### src/rtl/fetch_queue_if.sv
// Bundle of fetch-front-end signals: instruction-memory request/response,
// decode-side instruction stream, redirect input and occupancy debug output.
interface fetch_queue_if #(
    parameter int XLEN  = 32,
    parameter int DEPTH = 4
);
    logic                             fetch_en;
    logic                             redirect_valid;
    logic [XLEN-1:0]                  redirect_pc;
    logic                             imem_req_valid;
    logic                             imem_req_ready;
    logic [XLEN-1:0]                  imem_req_addr;
    logic                             imem_rsp_valid;
    logic [XLEN-1:0]                  imem_rsp_data;
    logic                             instr_valid;
    logic                             instr_ready;
    logic [XLEN-1:0]                  instr_data;
    logic [XLEN-1:0]                  instr_pc;
    logic [$clog2(DEPTH+1)-1:0]       occupancy;

    // master is the fetch queue itself; slave is the surrounding core/memory
    modport master (
        input  fetch_en, redirect_valid, redirect_pc,
        input  imem_req_ready, imem_rsp_valid, imem_rsp_data, instr_ready,
        output imem_req_valid, imem_req_addr,
        output instr_valid, instr_data, instr_pc, occupancy
    );

    modport slave (
        output fetch_en, redirect_valid, redirect_pc,
        output imem_req_ready, imem_rsp_valid, imem_rsp_data, instr_ready,
        input  imem_req_valid, imem_req_addr,
        input  instr_valid, instr_data, instr_pc, occupancy
    );
endinterface

### src/rtl/fetch_queue.sv
// Instruction-fetch front end: owns the fetch PC, issues credit-limited requests
// and buffers PC-tagged responses in a circular queue, flushing on redirect.
module fetch_queue #(
    parameter int              XLEN     = 32,
    parameter int              DEPTH    = 4,
    parameter logic [XLEN-1:0] RESET_PC = '0,
    parameter logic [XLEN-1:0] PC_STEP  = XLEN'(4)
) (
    input  logic           clk,
    input  logic           rst,
    fetch_queue_if.master  bus
);
    localparam int AW = $clog2(DEPTH);
    localparam int CW = $clog2(DEPTH + 1);
    // in-flight count can reach DEPTH stale plus DEPTH fresh after a redirect
    localparam int OW = $clog2(DEPTH) + 2;

    logic [XLEN-1:0] fetch_pc_reg;
    logic [OW-1:0]   outstanding_reg;
    logic [OW-1:0]   outstanding_next;
    logic [OW-1:0]   drop_cnt_reg;
    logic [CW-1:0]   count_reg;
    logic [AW-1:0]   rd_ptr_reg;
    logic [AW-1:0]   wr_ptr_reg;
    logic [AW-1:0]   tag_rd_reg;
    logic [AW-1:0]   tag_wr_reg;

    logic [XLEN-1:0] data_mem [DEPTH];
    logic [XLEN-1:0] pc_mem   [DEPTH];
    logic [XLEN-1:0] tag_mem  [DEPTH];

    logic [OW:0]      credit;
    logic             accept;
    logic             rsp_keep;
    logic             pop;
    logic             push_tag;
    logic [DEPTH-1:0] wr_sel;
    logic [DEPTH-1:0] tag_sel;

    // slots already promised: buffered entries plus responses that will be kept
    assign credit = (OW+1)'(count_reg) + (OW+1)'(outstanding_reg) - (OW+1)'(drop_cnt_reg);

    assign bus.imem_req_valid = !rst && bus.fetch_en && (credit < (OW+1)'(DEPTH));
    assign bus.imem_req_addr  = fetch_pc_reg;

    assign accept   = bus.imem_req_valid && bus.imem_req_ready;
    assign rsp_keep = bus.imem_rsp_valid && (drop_cnt_reg == '0) && !bus.redirect_valid;
    assign pop      = (count_reg != '0) && bus.instr_ready && !bus.redirect_valid;
    // requests accepted during a redirect carry a stale PC and are dropped, so no tag
    assign push_tag = accept && !bus.redirect_valid;

    assign outstanding_next = outstanding_reg + OW'(accept) - OW'(bus.imem_rsp_valid);

    assign bus.instr_valid = (count_reg != '0);
    assign bus.instr_data  = data_mem[rd_ptr_reg];
    assign bus.instr_pc    = pc_mem[rd_ptr_reg];
    assign bus.occupancy   = count_reg;

    genvar gi;
    generate
        for (gi = 0; gi < DEPTH; gi++) begin : g_sel
            assign wr_sel[gi]  = rsp_keep && (wr_ptr_reg == AW'(gi));
            assign tag_sel[gi] = push_tag && (tag_wr_reg == AW'(gi));
        end
    endgenerate

    always_ff @(posedge clk or posedge rst) begin
        if (rst) begin
            fetch_pc_reg    <= RESET_PC;
            outstanding_reg <= '0;
            drop_cnt_reg    <= '0;
            count_reg       <= '0;
            rd_ptr_reg      <= '0;
            wr_ptr_reg      <= '0;
            tag_rd_reg      <= '0;
            tag_wr_reg      <= '0;
        end else begin
            outstanding_reg <= outstanding_next;
            if (bus.redirect_valid) begin
                fetch_pc_reg <= bus.redirect_pc;
                drop_cnt_reg <= outstanding_next;
                count_reg    <= '0;
                rd_ptr_reg   <= '0;
                wr_ptr_reg   <= '0;
                tag_rd_reg   <= '0;
                tag_wr_reg   <= '0;
            end else begin
                if (accept)
                    fetch_pc_reg <= fetch_pc_reg + PC_STEP;
                if (bus.imem_rsp_valid && (drop_cnt_reg != '0))
                    drop_cnt_reg <= drop_cnt_reg - OW'(1);
                if (rsp_keep) begin
                    wr_ptr_reg <= wr_ptr_reg + AW'(1);
                    tag_rd_reg <= tag_rd_reg + AW'(1);
                end
                if (push_tag)
                    tag_wr_reg <= tag_wr_reg + AW'(1);
                if (pop)
                    rd_ptr_reg <= rd_ptr_reg + AW'(1);
                count_reg <= count_reg + CW'(rsp_keep) - CW'(pop);
            end
        end
    end

    // queue storage is cleared on reset so the head reads zero while empty
    always_ff @(posedge clk or posedge rst) begin
        if (rst) begin
            for (int i = 0; i < DEPTH; i++) begin
                data_mem[i] <= '0;
                pc_mem[i]   <= '0;
            end
        end else begin
            for (int i = 0; i < DEPTH; i++) begin
                if (wr_sel[i]) begin
                    data_mem[i] <= bus.imem_rsp_data;
                    pc_mem[i]   <= tag_mem[tag_rd_reg];
                end
            end
        end
    end

    always_ff @(posedge clk) begin
        for (int i = 0; i < DEPTH; i++) begin
            if (tag_sel[i])
                tag_mem[i] <= fetch_pc_reg;
        end
    end
endmodule

### src/flat_wrapper.sv
// flat-port wrapper written by rule: the top's interface ports become plain ports
module fetch_queue_flat 
#(
    parameter int              XLEN     = 32,
    parameter int              DEPTH    = 4,
    parameter logic [XLEN-1:0] RESET_PC = '0,
    parameter logic [XLEN-1:0] PC_STEP  = XLEN'(4)
)
  (clk, rst, bus_fetch_en, bus_redirect_valid, bus_redirect_pc, bus_imem_req_ready, bus_imem_rsp_valid, bus_imem_rsp_data, bus_instr_ready, bus_imem_req_valid, bus_imem_req_addr, bus_instr_valid, bus_instr_data, bus_instr_pc, bus_occupancy);
  fetch_queue_if #(.XLEN(XLEN), .DEPTH(DEPTH)) bus_i ();
  input  logic clk;
  input  logic rst;
  input wire logic [$bits(bus_i.fetch_en)-1:0] bus_fetch_en;
  input wire logic [$bits(bus_i.redirect_valid)-1:0] bus_redirect_valid;
  input wire logic [$bits(bus_i.redirect_pc)-1:0] bus_redirect_pc;
  input wire logic [$bits(bus_i.imem_req_ready)-1:0] bus_imem_req_ready;
  input wire logic [$bits(bus_i.imem_rsp_valid)-1:0] bus_imem_rsp_valid;
  input wire logic [$bits(bus_i.imem_rsp_data)-1:0] bus_imem_rsp_data;
  input wire logic [$bits(bus_i.instr_ready)-1:0] bus_instr_ready;
  output wire logic [$bits(bus_i.imem_req_valid)-1:0] bus_imem_req_valid;
  output wire logic [$bits(bus_i.imem_req_addr)-1:0] bus_imem_req_addr;
  output wire logic [$bits(bus_i.instr_valid)-1:0] bus_instr_valid;
  output wire logic [$bits(bus_i.instr_data)-1:0] bus_instr_data;
  output wire logic [$bits(bus_i.instr_pc)-1:0] bus_instr_pc;
  output wire logic [$bits(bus_i.occupancy)-1:0] bus_occupancy;
  assign bus_i.fetch_en = bus_fetch_en;
  assign bus_i.redirect_valid = bus_redirect_valid;
  assign bus_i.redirect_pc = bus_redirect_pc;
  assign bus_i.imem_req_ready = bus_imem_req_ready;
  assign bus_i.imem_rsp_valid = bus_imem_rsp_valid;
  assign bus_i.imem_rsp_data = bus_imem_rsp_data;
  assign bus_i.instr_ready = bus_instr_ready;
  assign bus_imem_req_valid = bus_i.imem_req_valid;
  assign bus_imem_req_addr = bus_i.imem_req_addr;
  assign bus_instr_valid = bus_i.instr_valid;
  assign bus_instr_data = bus_i.instr_data;
  assign bus_instr_pc = bus_i.instr_pc;
  assign bus_occupancy = bus_i.occupancy;
  fetch_queue #(.XLEN(XLEN), .DEPTH(DEPTH), .RESET_PC(RESET_PC), .PC_STEP(PC_STEP)) u_core (.clk(clk), .rst(rst), .bus(bus_i));
endmodule
### config.mk
export PLATFORM = ihp-sg13g2
export DESIGN_NAME = fetch_queue_flat
export DESIGN_NICKNAME = d
export VERILOG_FILES = /design/src/rtl/fetch_queue_if.sv /design/src/rtl/fetch_queue.sv /design/src/flat_wrapper.sv
export SDC_FILE = /design/constraint.sdc
export NUM_CORES = 1
export LEC_CHECK = 0
export BUFFER_PORTS_ARGS = -buffer_cell sg13g2_buf_2
export CAP_MARGIN = 30
export CORE_ASPECT_RATIO = 1.1
export CORE_MARGIN = 17
export CORE_UTILIZATION = 60
export DETAILED_ROUTE_END_ITERATION = 10
export PLACE_DENSITY = 0.83
export RECOVER_POWER = 50
export SETUP_SLACK_MARGIN = 0.4
export SYNTH_ARGS = -nofsm -noshare
export SYNTH_HDL_FRONTEND = slang
export SYNTH_SLANG_ARGS = --single-unit
### constraint.sdc
create_clock -name clk -period 17.35 [get_ports clk]
set_clock_uncertainty 0.15 [all_clocks]
set_input_delay 3.47 -clock clk [delete_from_list [all_inputs] [get_ports clk]]
set_output_delay 3.47 -clock clk [all_outputs]
set_load 0.01 [all_outputs]
==> metrics.md <==
| Metric | Value |
|---|---|
| Outcome | `completed` |
| Slew @ Worst Pin | `0.649 ns` |
| Startpoint types | `input port` |
| Fin. Hold Viols | `0` |
| Core Area | `60700 um^2` |
| Max-fanout violation count | `0` |
| Psw | `540 uW` |
| Most frequent cells in the layout | `dfrbpq_1, mux2_1, buf_1, buf_2, tiehi` |
| Ys Warns | `1` |
| Hold Buf Count CTS | `0` |
| Max VDD drop | `1960 uV` |
| Die Y-Extent | `294 um` |
| Synth Register Bits | `435` |
| Worst R2R End | `u_core.tag_mem[3][31]` |
| Global-route wire length before repair | `93.8 mm` |
| FMAX | `130 MHz` |
| CTS Sinks | `435` |
| Sequential fraction of the synthesis area | `0.577` |
| Top cells by area, synth | `dfrbpq_1, mux2_1, mux4_1, buf_1, buf_8` |
| Worst-path clk slew | `0.03 ns` |
| Pwr Density | `68.4 nW/um^2` |
| Fin crit period | `7.67 ns` |
| Combinational share of power | `0.169` |
| Num tapcells | `0` |
| GR Util All Layers | `0.0976` |
| Vias | `11900` |
| Post-CTS Setup Inserts | `0` |
| Leak | `1.51 uW` |
| Cell Rows | `68` |
| Final ANT Viol Nets | `0` |
| DRC Markers | `0` |
| Post-cts resize count | `0` |
| Pin count of the biggest net entering global routing | `9` |
| DP Wirelength | `45.2 mm` |
| Worst-skew pair later-pin latency | `0.34 ns` |
| FILL cells | `2466` |
| Starting Density | `0.609` |
| Post-Syn Area | `37000 um^2` |
| Clk pwr share | `0.277` |
| Synth top area share | `0.577` |
| Root buffer cell | `buf_8` |
| # H-tree levels | `3` |
| Reg2reg start | `u_core.bus.occupancy[2]` |
| Critical path peak fanout | `8` |
| R2R depth | `12` |
| Top Registers | `u_core.data_mem x128, u_core.pc_mem x128, u_core.tag_mem x128` |
| Switch share | `0.190` |
| NumNets Final | `1856` |
| Leading area contributor after synthesis | `dfrbpq_1` |
| Hold WC Path Type | `register to register` |
| Unrepaired setup endpoints after global routing | `no` |
| Hold endpoint | `u_core.pc_mem[42]` |
| Sequential share of power | `0.554` |
| Number of CTS-inserted buffers | `64` |
| Hold WS | `0.164 ns` |
| Setup slack at placement | `9.62 ns` |
| Hold Path Depth | `1` |
| CP endpoint kind | `output port` |
| Clock Tree Buf Depth | `3` |
| Max Slew Vio Count | `0` |
| Vias in the first global route | `13100` |
| CTS tree | `done` |
| WP data required | `13.73 ns` |
| Mean Syn Cell Area | `26.4 um^2` |
| Die footprint | `79700 um^2` |
| First-pass detailed-route iteration total | `4` |
| Antenna violations before repair | `0` |
| Layout area overhead | `12.8%` |
| Non-filler cells in the finished layout | `1785` |
| # IOs | `172` |
| Most common cell after layout, fill and taps aside | `dfrbpq_1` |
| Die Wd | `271 um` |
| Vias/cell | `6.69` |
| Yosys cell types | `36` |
| Sequential standard cell area | `21300 um^2` |
| Flop-to-flop setup slack | `14.33 ns` |
| Share of cells above drive strength 1 | `0.113` |
| Area of the multi-input gates | `13800 um^2` |
| Total gr overflow | `0` |
| Start point of the worst hold path | `u_core.pc_mem[42]` |
| Internal power | `2310 uW` |
| PnR worst setup slack | `9.68 ns` |
| Class of the most critical setup path | `input port to output port` |
| MaxCap Viol Count | `0` |
| Setup_tns | `0 ns` |
| Antenna cell count | `0` |
| Initial drt markers | `509` |
| Metal3 WL | `27.6 mm` |
| Crit path DAT | `4.05 ns` |
| Dominant synthesized flop cell | `dfrbpq_1` |
| Post-Syn Instances | `1398` |
| Routed WL | `59.9 mm` |
| GP Congestion | `0.513` |
| Endpoints failing setup | `0` |
| DP Cell Count | `1719` |
| DR WL/cell | `33.6 um` |
| Port buffer count | `171` |
| DRT Metal2 WL | `31.6 mm` |
| Rel. slew slack | `0.741` |
| Fin crit share | `0.442` |
| Metal4 wire len | `806 um` |
==> per-layer routing <==
metal	share of wire	GRT usage	vias up
Metal5	0	0	-
Metal4	0.013	0.000379	0
Metal3	0.46	0.160	141
Metal2	0.53	0.237	5630
Metal1	-	-	6167
==> worst max-delay path by stage <==
stage                                     to  cells past startpoint  startpoint  slack, ns
after global placement    bus_imem_req_valid                      4         rst       9.63
final                     bus_imem_req_valid                      4         rst       9.68
after global routing      bus_imem_req_valid                      4         rst       9.59
after CTS                 bus_imem_req_valid                      4         rst       9.62
after floorplan           bus_imem_req_valid                      2         rst       5.05
after detailed placement  bus_imem_req_valid                      4         rst       9.62
==> through the flow <==
| stage | total power [uW] | util | area (um^2) |
|---|---|---|---|
| after global routing | 2940 | 0.687 | 41700 |
| after detailed placement | 2080 | 0.643 | 39000 |
| final | 2850 | 0.687 | 41700 |
| after floorplan | 1960 | - | 37900 |
| after global placement | 2060 | 0.643 | 39000 |
| after CTS | 2860 | 0.689 | 41800 |
==> power groups by stage <==
stage / sequential [uW] / combinational, uW / clock (uW)
after floorplan: 1580 / 382 / 0
after global placement: 1590 / 474 / 0
after detailed placement: 1590 / 485 / 0
after CTS: 1580 / 489 / 791
after global routing: 1590 / 519 / 826
final: 1580 / 481 / 789
==> synthesized netlist by cell type (14+ instances only) <==
cell type,number
nand4_1,14
buf_1,70
nor3_1,18
buf_2,41
buf_8,19
xnor2_1,17
xor2_1,16
or4_1,15
nor2_1,37
nand3_1,35
mux2_1,392
dfrbpq_1,435
mux4_1,96
inv_1,17
o21ai_1,37
buf_4,17
nand2_1,39
==> cell families (layout without fill, tap and decap cells) <==
| logic type | after synthesis | count (layout) | share of synthesized area |
|---|---|---|---|
| muxes | 488 | 488 | 0.291 |
| DFF | 435 | 435 | 0.577 |
| and+or+nand+nor | 216 | 216 | 0.0557 |
| buffers and inverters | 166 | 426 | 0.0476 |
| AOI/OAI and AO/OA | 59 | 59 | 0.0156 |
| xor gates and xnor gates | 33 | 33 | 0.0130 |
| other | 1 | 128 | 0.000196 |
==> critical path, stage by stage <==
cell and delay, ns:
buf_2 0.06, inv_1 0.21, and4_1 0.22, buf_2 0.09
==> area by class of cell <==
cell class / count / share of cell area
repair buffers: 343 / 0.0653
clock buffers: 66 / 0.0671
tie cells: 128 / 0.0223
flip-flops and latches: 435 / 0.511
multi-input cells: 796 / 0.332
inverters: 17 / 0.00222
No activity file was read; power rests on OpenSTA's default activity.
